[config.mk]
export PLATFORM = ihp-sg13g2
export DESIGN_NAME = cdb_grant_controller
export DESIGN_NICKNAME = d
export VERILOG_FILES = /design/src/rtl/pkg_defines.sv /design/src/rtl/cdb_grant_controller_if.sv /design/src/rtl/rr_pick.sv /design/src/rtl/cdb_grant_controller.sv
export SDC_FILE = /design/constraint.sdc
export NUM_CORES = 1
export LEC_CHECK = 0
export ABC_AREA = 1
export BUFFER_PORTS_ARGS = -buffer_cell sg13g2_buf_2
export CORE_UTILIZATION = 45
export CTS_CLUSTER_SIZE = 7
export DETAILED_ROUTE_END_ITERATION = 16
export PLACE_DENSITY = 0.76
export SKIP_CTS_REPAIR_TIMING = 1
export SLEW_MARGIN = 25
export SYNTH_ARGS = -nofsm -noshare
export SYNTH_HDL_FRONTEND = slang
export SYNTH_SLANG_ARGS = --single-unit
[constraint.sdc]
create_clock -name i_clock -period 3.25 [get_ports i_clock]
set_clock_uncertainty 0.05 [all_clocks]
set_input_delay 0.975 -clock i_clock [delete_from_list [all_inputs] [get_ports i_clock]]
set_output_delay 0.975 -clock i_clock [all_outputs]
set_load 0.01 [all_outputs]
[src/rtl/pkg_defines.sv]
// Shared constants and helpers for the CDB grant controller.
// Lane select width is fixed at 8 bits; NUM_REQ must stay below 255.
package pkg_defines;

  localparam int          SEL_W       = 8;
  localparam logic [7:0]  IDLE_SEL    = 8'hFF;
  localparam int          DEF_NUM_BUS = 2;

  function automatic logic [7:0] ptr_inc(
    input logic [7:0] idx,
    input int         n
  );
    return (idx == 8'(n - 1)) ? 8'd0 : idx + 8'd1;
  endfunction

endpackage

[src/rtl/cdb_grant_controller_if.sv]
// Bundle between the grant register stage and the round-robin picker.
// Master owns request/pointer, slave returns the per-lane winners.
interface cdb_grant_controller_if
  import pkg_defines::*;
#(
  parameter int NUM_REQ = 8,
  parameter int NUM_BUS = DEF_NUM_BUS
);

  logic [NUM_REQ-1:0]            req;
  logic [7:0]                    ptr;
  logic [NUM_BUS-1:0][SEL_W-1:0] win_idx;
  logic [NUM_BUS-1:0]            win_vld;

  modport master (
    output req,
    output ptr,
    input  win_idx,
    input  win_vld
  );

  modport slave (
    input  req,
    input  ptr,
    output win_idx,
    output win_vld
  );

endinterface

[src/rtl/rr_pick.sv]
// Combinational round-robin picker: scans from ptr upward with wrap,
// handing the k-th requester found to lane k.
module rr_pick
  import pkg_defines::*;
#(
  parameter int NUM_REQ = 8,
  parameter int NUM_BUS = DEF_NUM_BUS
) (
  cdb_grant_controller_if.slave pk
);

  logic [8:0] pos;
  logic       hit;
  logic [7:0] cnt;

  always_comb begin
    pk.win_idx = {NUM_BUS{IDLE_SEL}};
    pk.win_vld = '0;
    pos        = '0;
    hit        = 1'b0;
    cnt        = '0;
    for (int k = 0; k < NUM_REQ; k++) begin
      pos = {1'b0, pk.ptr} + 9'(k);
      if (pos >= 9'(NUM_REQ)) begin
        pos = pos - 9'(NUM_REQ);
      end
      hit = 1'b0;
      for (int i = 0; i < NUM_REQ; i++) begin
        if (pos == 9'(i)) begin
          hit = pk.req[i];
        end
      end
      if (hit) begin
        for (int l = 0; l < NUM_BUS; l++) begin
          if (cnt == 8'(l)) begin
            pk.win_idx[l] = pos[7:0];
            pk.win_vld[l] = 1'b1;
          end
        end
        cnt = cnt + 8'd1;
      end
    end
  end

endmodule

[src/rtl/cdb_grant_controller.sv]
// CDB lane grant controller: registers round-robin winners one cycle
// after the request is sampled; flush beats stall beats requests.
module cdb_grant_controller
  import pkg_defines::*;
#(
  parameter int NUM_REQ = 8,
  parameter int NUM_BUS = DEF_NUM_BUS
) (
  input  logic                          i_clock,
  input  logic                          i_reset_n,
  input  logic [NUM_REQ-1:0]            i_request,
  input  logic                          i_stall,
  input  logic                          i_flush,
  output logic [NUM_REQ-1:0]            o_bus_granted,
  output logic [NUM_BUS-1:0][SEL_W-1:0] o_select,
  output logic [NUM_BUS-1:0]            o_lane_valid
);

  logic [7:0]                    ptr_q, ptr_d;
  logic [NUM_BUS-1:0][SEL_W-1:0] sel_q, sel_d;
  logic [NUM_BUS-1:0]            vld_q, vld_d;
  logic [NUM_REQ-1:0]            gnt_q, gnt_d;

  cdb_grant_controller_if #(
    .NUM_REQ (NUM_REQ),
    .NUM_BUS (NUM_BUS)
  ) pk_if ();

  assign pk_if.req = i_request;
  assign pk_if.ptr = ptr_q;

  rr_pick #(
    .NUM_REQ (NUM_REQ),
    .NUM_BUS (NUM_BUS)
  ) u_pick (
    .pk (pk_if.slave)
  );

  always_comb begin
    sel_d = {NUM_BUS{IDLE_SEL}};
    vld_d = '0;
    gnt_d = '0;
    ptr_d = ptr_q;
    if (i_flush) begin
      ptr_d = '0;
    end else if (!i_stall) begin
      // later lanes overwrite ptr_d, so it ends past the last winner
      for (int l = 0; l < NUM_BUS; l++) begin
        if (pk_if.win_vld[l]) begin
          sel_d[l] = pk_if.win_idx[l];
          vld_d[l] = 1'b1;
          ptr_d    = ptr_inc(pk_if.win_idx[l], NUM_REQ);
        end
      end
      for (int i = 0; i < NUM_REQ; i++) begin
        for (int l = 0; l < NUM_BUS; l++) begin
          if (vld_d[l] && sel_d[l] == 8'(i)) begin
            gnt_d[i] = 1'b1;
          end
        end
      end
    end
  end

  always_ff @(posedge i_clock or negedge i_reset_n) begin
    if (!i_reset_n) begin
      ptr_q <= '0;
      sel_q <= {NUM_BUS{IDLE_SEL}};
      vld_q <= '0;
      gnt_q <= '0;
    end else begin
      ptr_q <= ptr_d;
      sel_q <= sel_d;
      vld_q <= vld_d;
      gnt_q <= gnt_d;
    end
  end

  assign o_bus_granted = gnt_q;
  assign o_select      = sel_q;
  assign o_lane_valid  = vld_q;

endmodule

---- Word-level counts from Yosys, hierarchy flattened ----
Index checks and enable logic that the tools add are counted.
word-level totals
  input bits .............................. 12
  flip-flop bits (word level) ............. 34
  output and inout port bits .............. 26
  logic and storage cells ................. 314
operators by class
  muxes and demuxes ....................... 163
  $lt $le $gt $ge ......................... 8
  reductions and logical operators ........ 35
  add/subtract/negate cells ............... 23
  eq/ne operators ......................... 80
operators by type and width
  kind                                                                                  count
  9-bit by 3-bit == test with 1-bit output (second input constant)                      32
  8-bit 2-to-1 mux                                                                      35
  9-bit by 2-bit == test with 1-bit output (second input constant)                      16
  16-bit 2-to-1 mux                                                                     9
  1-bit 2-to-1 mux                                                                      102
  8-bit by 3-bit == test with 1-bit output (second input constant)                      10
  9-bit by 1-bit == test with 1-bit output (second input constant)                      8
  8-bit logical NOT                                                                     9
  9-bit logical NOT                                                                     8
  9-bit 2-to-1 mux                                                                      8
  8-bit by 1-bit == test with 1-bit output (second input constant)                      8
  9-bit by 4-bit greater-or-equal comparator with 1-bit output (second input constant)  7
  9-bit by 4-bit subtractor with 9-bit output (second input constant)                   7
  8-bit by 1-bit adder with 8-bit output (second input constant)                        7
  8-bit by 3-bit adder with 9-bit output (second input constant)                        4
  8-bit by 2-bit == test with 1-bit output (second input constant)                      4
  8-bit by 2-bit adder with 9-bit output (second input constant)                        2
  2-bit 2-to-1 mux                                                                      9
  1-bit logical AND                                                                     16
  8-bit by 1-bit adder with 9-bit output (second input constant)                        1
  8-bit by 4-bit subtractor with 9-bit output (second input constant)                   1
  8-bit by 4-bit greater-or-equal comparator with 1-bit output (second input constant)  1
  3-bit nonzero test                                                                    1
  1-bit by 1-bit adder with 2-bit output (second input constant)                        1
  other kinds (3)                                                                       3

---- Logic depth before layout (Yosys ltp) ----
Gate-level depths: netlist of the first run.
  word-level depth ........................ 36
  mapped depth ............................ 26
  mapped depth without buffers ............ 25

---- By module ----
Synthesis of the first run repeated with hierarchy kept, for this count alone.
unflattened totals
  cell total of the unflattened synthesis .. 517
  area total of the unflattened synthesis .. 5753.1 um2
by module, submodules not included
  module                sequential area each (um2)  cells an instance  times used  area an instance (um2)
  cdb_grant_controller  1665.6                      199                1           3051.8
  rr_pick               0.0                         318                1           2701.3

---- Worst setup path before layout of the first run ----
OpenSTA, ideal clock, no wires.
  path kind ............................... input to register
  start point ............................. in i_request[4]
  end point ............................... reg gnt_q[6], in the netlist o_bus_granted[6]
  stages on the path ...................... 20
  setup slack ............................. 0.572 ns
  library setup time ...................... 0.125 ns
  path buffers ............................ 1
  data arrival time ....................... 2.504 ns
  required time ........................... 3.075 ns
  path through ............................ buf_1 inv_1 nor3_1 nor2_1 nand2_1 nor2_1 nand2_2 nand3_1 nand2_1 nand2_1 nand3_1 nand3_1 nand3_1 o21ai_1 nand2_2 inv_2 nand2_2 inv_2 nand2_2 a21oi_2
between the ends
  longest elaborated chain between the ends .. 29
  elaborated cells between the ends (all ways) .. 123
  classes of those cells .................. add/sub: 6; eq/ne: 9; mux: 99; reduce/logical: 9
RTL lines
  element                                                                             line                          text
  start, declared                                                                     cdb_grant_controller.sv:11    input logic [NUM_REQ-1:0] i_request,
  1-bit 2-to-1 mux (4 in a row)                                                       rr_pick.sv:29                 if (pos == 9'(i)) begin
  1-bit 2-to-1 mux                                                                    rr_pick.sv:33                 if (hit) begin
  1-bit by 1-bit adder with 2-bit output / 8-bit logical NOT (equally long branches)  rr_pick.sv:40, rr_pick.sv:35
  8-bit 2-to-1 mux (tied with other cells)                                            rr_pick.sv:33
  8-bit by 1-bit adder with 8-bit output (tied with other cells)                      rr_pick.sv:40                 cnt = cnt + 8'd1;
  8-bit 2-to-1 mux (tied with other cells)                                            rr_pick.sv:33
  8-bit by 1-bit adder with 8-bit output (tied with other cells)                      rr_pick.sv:40
  8-bit 2-to-1 mux (tied with other cells)                                            rr_pick.sv:33
  (+11 left out)                                                                      --
  8-bit 2-to-1 mux                                                                    cdb_grant_controller.sv:44    if (i_flush) begin
  8-bit by 3-bit == test with 1-bit output                                            cdb_grant_controller.sv:57    if (vld_d[l] && sel_d[l] == 8'(i)) begin
  1-bit logical AND                                                                   cdb_grant_controller.sv:57
  1-bit 2-to-1 mux                                                                    cdb_grant_controller.sv:57
  1-bit 2-to-1 mux *                                                                  cdb_grant_controller.sv:57
  8-bit 2-to-1 mux *                                                                  cdb_grant_controller.sv:46    end else if (!i_stall) begin
  8-bit 2-to-1 mux *                                                                  cdb_grant_controller.sv:44
  net gnt_d[6]                                                                        cdb_grant_controller.sv:22    logic [NUM_REQ-1:0] gnt_q, gnt_d;
  end signal, assigned                                                                cdb_grant_controller.sv:75    gnt_q <= gnt_d;
  end, declared                                                                       cdb_grant_controller.sv:22
Mark *: on every way through the listed nets, which the timed path passes. The rest lies on a longest branch. The select of a mux whose other input is x is not followed.
A chain may end at the register's enable or synchronous reset.

---- Final worst setup path of the first run ----
  start point ............................. in i_request[0]
  end point ............................... reg ptr_q[2], in the netlist pk_if.ptr[2]
between the ends
  longest elaborated chain between the ends .. 30
  elaborated cells between the ends (all ways) .. 147
  classes of those cells .................. add/sub: 8; eq/ne: 9; mux: 121; reduce/logical: 9
RTL lines
  element                                                                                                    line                          text
  1-bit 2-to-1 mux (8 in a row)                                                                              rr_pick.sv:29
  1-bit 2-to-1 mux                                                                                           rr_pick.sv:33
  1-bit by 1-bit adder with 2-bit output / 8-bit logical NOT (equally long branches)                         rr_pick.sv:40, rr_pick.sv:35
  8-bit 2-to-1 mux, on equally long branches                                                                 rr_pick.sv:33, rr_pick.sv:35
  8-bit by 1-bit adder with 8-bit output (tied with other cells)                                             rr_pick.sv:40
  8-bit 2-to-1 mux, on equally long branches                                                                 rr_pick.sv:33, rr_pick.sv:35
  8-bit by 1-bit adder with 8-bit output (tied with other cells)                                             rr_pick.sv:40
  8-bit 2-to-1 mux, on equally long branches                                                                 rr_pick.sv:33, rr_pick.sv:35
  (+6 left out)                                                                                              --
  8-bit logical NOT / 16-bit 2-to-1 mux (equally long branches)                                              rr_pick.sv:35, rr_pick.sv:33
  8-bit 2-to-1 mux                                                                                           rr_pick.sv:35                 if (cnt == 8'(l)) begin
  16-bit 2-to-1 mux                                                                                          rr_pick.sv:33
  8-bit by 1-bit adder with 8-bit output / 8-bit by 3-bit == test with 1-bit output (equally long branches)  pkg_defines.sv:13             return (idx == 8'(n - 1)) ? 8'd0 : idx + 8'd1;
  8-bit 2-to-1 mux                                                                                           pkg_defines.sv:13
  8-bit 2-to-1 mux (2 in a row)                                                                              cdb_grant_controller.sv:49    if (pk_if.win_vld[l]) begin
  8-bit 2-to-1 mux                                                                                           cdb_grant_controller.sv:46
  8-bit 2-to-1 mux                                                                                           cdb_grant_controller.sv:44
  end signal, assigned                                                                                       cdb_grant_controller.sv:72    ptr_q <= ptr_d;
  end, declared                                                                                              cdb_grant_controller.sv:19    logic [7:0] ptr_q, ptr_d;
Parallel ways exist; a longest one is shown, timed or not. The select of a mux whose other input is x is not followed.

==> results_dict.tcl, run 1 <==
set metrics [dict create \
    status "complete, no violations" \
    place.gp.congestion 0.5324 \
    h-tree-depth 2 \
    cpLargestDelayFamily "simple AND/OR/NAND/NOR gates" \
    wl_per_cell_um 20.34 \
    io_buffers 37 \
    cpPeakStageDelay_ns 0.19 \
    max_freq_mhz 335.8 \
    worstReg2RegEnd "pk_if.ptr[2]" \
    cts_made_buffers 5 \
    hpwl_um 6949 \
    leakage_nw 277.2 \
    layout_commonest_cell "nand2_1" \
    rsz0062_at_grt "no" \
    postSynthCellCount 377 \
    layout_common_cells "nand2_1 (83), nor2_1 (61), inv_1 (52), buf_2 (37)" \
    cp_common_cell "nand3_1" \
    fin_crit_ns 2.978 \
    hp-class "register to register" \
    crit_chain "buf_2 > inv_1 > nor2_1 > nand2_1 > nand2_1 > nor2_2 > nand2_2 > nand2_2 > nand3_1 > nand3_1 > nand3_1 > nand3_1 > nand3_1 > nand3_1 > nor2b_2 > nand3_1 > nand3_1 > nand2_1 > nand2_1" \
    reg2reg_depth 20 \
    min_to "pk_if.ptr[0]" \
    fin_util_pct 50.42 \
    whs_path_depth 2 \
    slew_headroom_pct 88.25 \
    syn_nets 389 \
    viasPerCell 5.930 \
    wl_metal4_um 392 \
    clock_sinks 21 \
    post_route_cells_drive_above_1_share_pct 18.71 \
    ys_ff_latch 21 \
    rows 24 \
    die-area_um2 16880 \
    powerDensity_nw_per_um2 390.8 \
    ir_drop_mv 4.393 \
    grt-ovfl-total 0 \
    slew_violations 0 \
    min_from "pk_if.ptr[0]" \
    worst-path-max-fanout 5 \
    fill_cells 550 \
    final.setup.tns_ns 0 \
    vias 2473 \
    postRouteWirelength_um 8483 \
    antenna_found_initial 0 \
    drv_cap 0 \
    ant_nets 0 \
    nets 428 \
    r2r_start "pk_if.ptr[2]" \
    nWellTaps 0 \
    die_width_um 129.9 \
    wl_metal3_um 3994 \
    cp.required_ns 3.27 \
    antenna_cells 0 \
    clk_path_buf_depth 2 \
    period_share_pct 91.64 \
    first_iter_violations 167 \
    grt_pass1_wl_um 14060 \
    end_kind "register" \
    r2r_slack_ns 0.52 \
    ioPinCount 38 \
    post-synth-top-area-cell "dfrbpq_1" \
    avgSynthCellArea_um2 10.75 \
    yosysWarningCount 1 \
    worst_pin_slew_ns 0.2945 \
    crit_path_start_kind "primary input" \
    cts_root_buffer "buf_4" \
    worstPathArrival_ns 3.00 \
    finalHoldViolations 0 \
    metal2Wirelength_um 4094 \
    critPathKind "primary input to register" \
    area_delta_synth_final_pct 6.714 \
    total_power_mw 1.690 \
    core_area_um2 8578 \
    dr.pass1.iters 4 \
    cts_tree "built" \
    die_y_um 129.9 \
    cp_num_buf_inv 2 \
    setup_viol 0 \
    grt_pass1_vias 2421 \
    synth_area_leaders "dfrbpq_1 (25%), nand2_1 (15%), nor2_1 (11%)" \
    clk_pin_slew_ns 0.04 \
    drv_fanout 0 \
    synth.top_cell.area_share_pct 25.38 \
    drc 0 \
    synth_cell_types 32 \
    seq_area_frac_synth_pct 25.38 \
    clock_latency_ns 0.18 \
    highest_layer "Metal5" \
    grt_max_degree 9 \
    slowest_stage "nand3_1" \
    cp.depth 19 \
    start_util_pct 47.25 \
    synth_area_um2 4053 \
    grt_usage_pct 6.877 \
]
==> cells in the mapped netlist (all sizes together) <==
library cell and count:
nand3b 1, nor4 4, buf 15, a21oi 15
o21ai 26, or2 1, and3 1, nand2 98
nand4 2, a22oi 8, nand2b 3, a221oi 1
dfrbpq 21, mux2 1, a21o 4, nor2b 9
nor2 69, nand3 26, xnor2 2, inv 56
nor3 14
==> worst max-delay path by stage <==
stage	endpoint	startpoint
after global placement	pk_if.ptr[1]	i_request[0]
after detailed placement	pk_if.ptr[2]	i_request[0]
after CTS	pk_if.ptr[2]	i_request[0]
after global routing	pk_if.ptr[1]	i_request[0]
after floorplan	o_bus_granted[6]	i_request[4]
final	pk_if.ptr[2]	i_request[0]
==> worst register-to-register path, delay by kind of cell (launching register included) <==
family                 cells  stage delay (ns)
AND/OR/NAND/NOR           17             1.95
buffers and inverters      3             0.39
flip-flops                 1             0.25
==> per-layer routing <==
layer,global-route usage (%),vias to the layer above
Metal4,0.3029,2
Metal3,11.31,77
Metal1,-,1289
Metal2,16.57,1105
Metal5,0,-
==> kinds of logic (layout without fill, tap and decap cells) <==
family,Yosys count,after routing,share of synthesized area [%]
xor gates and xnor gates,2,2,0.7163
and+or+nand+nor,228,228,46.51
AOI/OAI and AO/OA,54,54,13.20
buffers and inverters,71,111,13.74
DFF,21,21,25.38
muxes,1,1,0.4477
==> per-stage QoR <==
step / area, µm² / instances / hold slack (ns) / setup WS [ns]
global placement: 4237 / 409 / 0.3622 / 0.2228
CTS: 4326 / 417 / 0.3854 / 0.3352
detailed placement: 4237 / 409 / 0.3786 / 0.1331
global route: 4326 / 417 / 0.4107 / 0.07334
finish: 4326 / 417 / 0.3836 / 0.2716
floorplan: 4053 / 377 / 0.3154 / 0.5718
==> cell type report <==
type	instances	area, µm²	share of cell area, %
Clock buffer	5	72.58	1.678
Inverter	56	332.0	7.676
Sequential cell	21	1029	23.78
Timing Repair Buffer	47	408.2	9.438
Multi-Input combinational cell	285	2468	57.05
Clock inverter	3	16.33	0.3775
==> state kept, by name, indices dropped and copies added, names as in the netlist <==
name / flops
o_select: 8
pk_if.ptr: 3
o_bus_granted: 8
o_lane_valid: 2
==> report_power, final <==
| part | internal (mW) | switching [mW] |
|---|---|---|
| sequential | 0.449 | 0.0175 |
| clock | 0.0593 | 0.0540 |
| combinational | 0.371 | 0.739 |
Power figures use the tool's default switching activity.
==> run 2, diff against run 1 <==
CORE_UTILIZATION = 35   (was 45)
PLACE_DENSITY = 0.66   (was 0.76)
==> results_dict.tcl, run 2 (synthesis gave the netlist of run 1 again) <==
set metrics [dict create \
    worst_pin_slew_ns 0.2901 \
    p_comb_share_pct 65.5 \
    nets 428 \
    crit_path_start_kind "primary input" \
    post_route_cells_drive_above_1_share_pct 18.71 \
    antenna_cells 0 \
    worst-path-max-fanout 7 \
    clk_pin_slew_ns 0.04 \
    ir_drop_mv 7.848 \
    layout_commonest_cell "nand2_1" \
    leakage_nw 440.6 \
    cell_internal_pwr_mw 0.8798 \
    end_kind "register" \
    dr.pass1.iters 4 \
    status "complete, no violations" \
    slew_headroom_pct 88.43 \
    metal2Wirelength_um 4186 \
    dpl_cell_area_um2 4237 \
    first_iter_violations 137 \
    postRouteWirelength_um 8615 \
    antenna_found_initial 0 \
    drc 0 \
    fin_util_pct 38.18 \
    cts_root_buffer "buf_4" \
    slowest_stage "nor2_1" \
    hp-class "register to register" \
    io_buffers 37 \
    finalHoldViolations 0 \
    grt_usage_pct 5.907 \
    wl_per_cell_um 20.66 \
    max_freq_mhz 338.5 \
    worst_hold_slack_ns 0.3481 \
    switching_power_mw 0.8050 \
    cts_tree "built" \
    start_util_pct 35.78 \
    slew_violations 0 \
    die_width_um 142.6 \
    grt_max_degree 9 \
    drv_fanout 0 \
    nWellTaps 0 \
    grt_pass1_wl_um 14240 \
    power_frac_clock_pct 6.7 \
    rsz0062_at_grt "no" \
    clock_sinks 21 \
    viasPerCell 5.914 \
    hpwl_um 7053 \
    worstPathArrival_ns 2.96 \
    wl_metal3_um 3939 \
    ioPinCount 38 \
    crit_chain "buf_2 > buf_1 > inv_1 > nor3_1 > nor2_1 > nand2_1 > nor2_1 > nand2_2 > nand3_1 > nand2_1 > nand2_1 > nand3_1 > nand3_1 > nand3_1 > o21ai_1 > nand2_2 > nor2_1 > nand2_1 > a21oi_1" \
    power.share.switching_pct 47.77 \
    critPathKind "primary input to register" \
    ant_nets 0 \
    place.gp.congestion 0.4792 \
    postLayoutCellArea_um2 4326 \
    die-area_um2 20340 \
    total_power_mw 1.685 \
    area_delta_synth_final_pct 6.714 \
    drv_cap 0 \
    clock_latency_ns 0.19 \
    powerDensity_nw_per_um2 389.6 \
    wl_metal4_um 489 \
    final.setup.tns_ns 0 \
    grt-ovfl-total 0 \
    h-tree-depth 2 \
    core_area_um2 11330 \
    clk_path_buf_depth 2 \
    layout_common_cells "nand2_1 (83), nor2_1 (61), inv_1 (52), buf_2 (37)" \
    vias 2466 \
    die_y_um 142.6 \
    fin_crit_ns 2.954 \
    period_share_pct 90.90 \
    cp.required_ns 3.25 \
    cpPeakStageDelay_ns 0.19 \
    grt_pass1_vias 2485 \
    setup_viol 0 \
    cts_made_buffers 5 \
    rows 28 \
    seqPwrFrac_pct 27.7 \
]
[run 2: layer usage]
| metal | GRT usage [%] | up-vias | part of all wire (%) |
|---|---|---|---|
| Metal1 | - | 1285 | - |
| Metal2 | 14.62 | 1090 | 49 |
| Metal3 | 9.303 | 91 | 46 |
| Metal4 | 0.3458 | 0 | 5.7 |
| Metal5 | 0 | - | 0 |
[run 2: layout make-up]
class	count	area (µm²)
Inverter	56	332.0
Clock inverter	3	16.33
Fill cell	801	7004
Sequential cell	21	1029
Timing Repair Buffer	47	408.2
Multi-Input combinational cell	285	2468
Clock buffer	5	72.58
[run 2: per-stage QoR]
stage               setup slack, ns  std cells
finish                       0.2958        417
global route                0.06994        417
CTS                          0.3358        417
detailed placement           0.1159        409
global placement             0.2093        409
floorplan                    0.5718        377
[run 2: path summary, 6_finish.rpt]
check / from / depth (start not counted) / slack (ns) / endpoint
hold / removal: pk_if.ptr[2] / 2 / 0.35 / pk_if.ptr[2]
hold reg to reg: pk_if.ptr[2] / 2 / 0.35 / pk_if.ptr[2]
max in group asynchronous: i_reset_n / 3 / 1.67 / o_bus_granted[1]
setup reg to reg: pk_if.ptr[1] / 19 / 0.54 / o_bus_granted[4]
min in group asynchronous: i_reset_n / 1 / 0.98 / o_select[4]
setup / recovery: i_request[4] / 19 / 0.30 / o_bus_granted[4]
[run 2: critical path, delay by kind of cell]
kind | cells | cell delay (ns)
AO/OA/AOI/OAI | 2 | 0.23
buffers and inverters | 3 | 0.24
AND/OR/NAND/NOR | 14 | 1.51
[run 2: power by group through the flow]
stage / clock, mW / sequential [mW] / combinational (mW)
finish: 0.114 / 0.468 / 1.10
global route: 0.130 / 0.473 / 1.25
CTS: 0.118 / 0.468 / 1.10
detailed placement: 0 / 0.471 / 1.10
global placement: 0 / 0.472 / 1.08
floorplan: 0 / 0.471 / 0.863
==> run 3, diff against run 2 <==
CTS_BUF_LIST = sg13g2_buf_2   (was default)
==> results_dict.tcl, run 3 (synthesis gave the netlist of run 1 again) <==
set metrics [dict create \
    drc 0 \
    cp.required_ns 3.26 \
    total_power_mw 1.662 \
    slew_violations 0 \
    die_width_um 142.6 \
    clk_path_buf_depth 2 \
    powerDensity_nw_per_um2 386.7 \
    h-tree-depth 2 \
    crit_path_start_kind "primary input" \
    worstPathArrival_ns 2.97 \
    core_area_um2 11330 \
    die_y_um 142.6 \
    place.gp.congestion 0.4792 \
    final.setup.tns_ns 0 \
    ant_nets 0 \
    vias 2459 \
    io_buffers 37 \
    viasPerCell 5.897 \
    wl_metal4_um 498 \
    grt_usage_pct 5.967 \
    die-area_um2 20340 \
    crit_chain "buf_2 > buf_1 > inv_1 > nor3_1 > nor2_1 > nand2_1 > nor2_1 > nand2_2 > nand3_1 > nand2_1 > nand2_1 > nand3_1 > nand3_1 > nand3_1 > o21ai_1 > nand2_2 > nor2_1 > nand2_1 > a21oi_1" \
    drv_cap 0 \
    cpPeakStageDelay_ns 0.19 \
    nets 428 \
    rsz0062_at_grt "no" \
    dr.pass1.iters 4 \
    drv_fanout 0 \
    metal2Wirelength_um 4210 \
    finalHoldViolations 0 \
    ioPinCount 38 \
    cts_root_buffer "buf_2" \
    cpLargestDelayFamily "simple AND/OR/NAND/NOR gates" \
    cts_made_buffers 5 \
    worst_hold_slack_ns 0.3520 \
    start_util_pct 35.78 \
    fin_crit_ns 2.958 \
    area_delta_synth_final_pct 6.043 \
    cp_num_buf_inv 3 \
    layout_commonest_cell "nand2_1" \
    wl_metal3_um 3956 \
    clk_pin_slew_ns 0.06 \
    period_share_pct 91.01 \
    slew_headroom_pct 88.13 \
    worst-path-max-fanout 7 \
    post_route_cells_drive_above_1_share_pct 18.71 \
    layout_common_cells "nand2_1 (83), nor2_1 (61), inv_1 (52), buf_2 (42)" \
    nWellTaps 0 \
    rows 28 \
    grt_pass1_vias 2486 \
    postRouteWirelength_um 8664 \
    regArea_um2 1029 \
    multi_input_area_um2 2468 \
    setup_viol 0 \
    grt_max_degree 9 \
    critPathKind "primary input to register" \
    antenna_found_initial 0 \
    worst_pin_slew_ns 0.2976 \
    wl_per_cell_um 20.78 \
    hp-class "register to register" \
    first_iter_violations 117 \
    slowest_stage "nor2_1" \
    fin_util_pct 37.94 \
    leakage_nw 441.8 \
    fill_cells 802 \
    antenna_cells 0 \
    grt_pass1_wl_um 14280 \
    hpwl_um 7053 \
    status "complete, no violations" \
    end_kind "register" \
    ir_drop_mv 7.889 \
    max_freq_mhz 338.1 \
    clock_sinks 21 \
    clock_latency_ns 0.19 \
    grt-ovfl-total 0 \
    cts_tree "built" \
]
[run 3: final timing paths]
path / slack, ns / depth (start not counted) / endpoint / from
max reg2reg: 0.52 / 19 / o_bus_granted[4] / pk_if.ptr[1]
min in group asynchronous: 0.97 / 1 / o_select[4] / i_reset_n
min reg2reg: 0.35 / 2 / pk_if.ptr[2] / pk_if.ptr[2]
max in group asynchronous: 1.68 / 3 / o_bus_granted[0] / i_reset_n
max: 0.29 / 19 / o_bus_granted[4] / i_request[4]
min: 0.35 / 2 / pk_if.ptr[2] / pk_if.ptr[2]
[run 3: area by class of cell]
| class | count | area share (%) |
|---|---|---|
| clock inverters | 3 | 0.3799 |
| inverters | 56 | 7.725 |
| flip-flops and latches | 21 | 23.93 |
| multi-input cells | 285 | 57.41 |
| repair buffers | 47 | 9.498 |
| clock buffers | 5 | 1.055 |
[run 3: stage by stage]
step	setup slack [ns]	cell area, µm²	cells
final	0.2922	4298	417
after detailed placement	0.1159	4237	409
after global placement	0.2093	4237	409
after CTS	0.3451	4298	417
after global routing	0.1036	4298	417
after floorplan	0.5718	4053	377
[run 3: routing by layer]
metal / part of all wire, % / up-vias / global-route usage, %
Metal1: - / 1283 / -
Metal2: 49 / 1106 / 14.75
Metal3: 46 / 70 / 9.409
Metal4: 5.7 / 0 / 0.3458
Metal5: 0 / - / 0
[run 3: report_power, final]
part	switching [mW]	internal, mW	total [mW]
clock	0.0525	0.0334	0.0863
sequential	0.0183	0.447	0.465
combinational	0.739	0.372	1.11
total	0.810	0.852	1.66
[run 3: worst min-delay path: stages (launching register included)]
cell      delay (ns)
dfrbpq_1        0.25
nand3_1         0.07
nand2_1         0.05
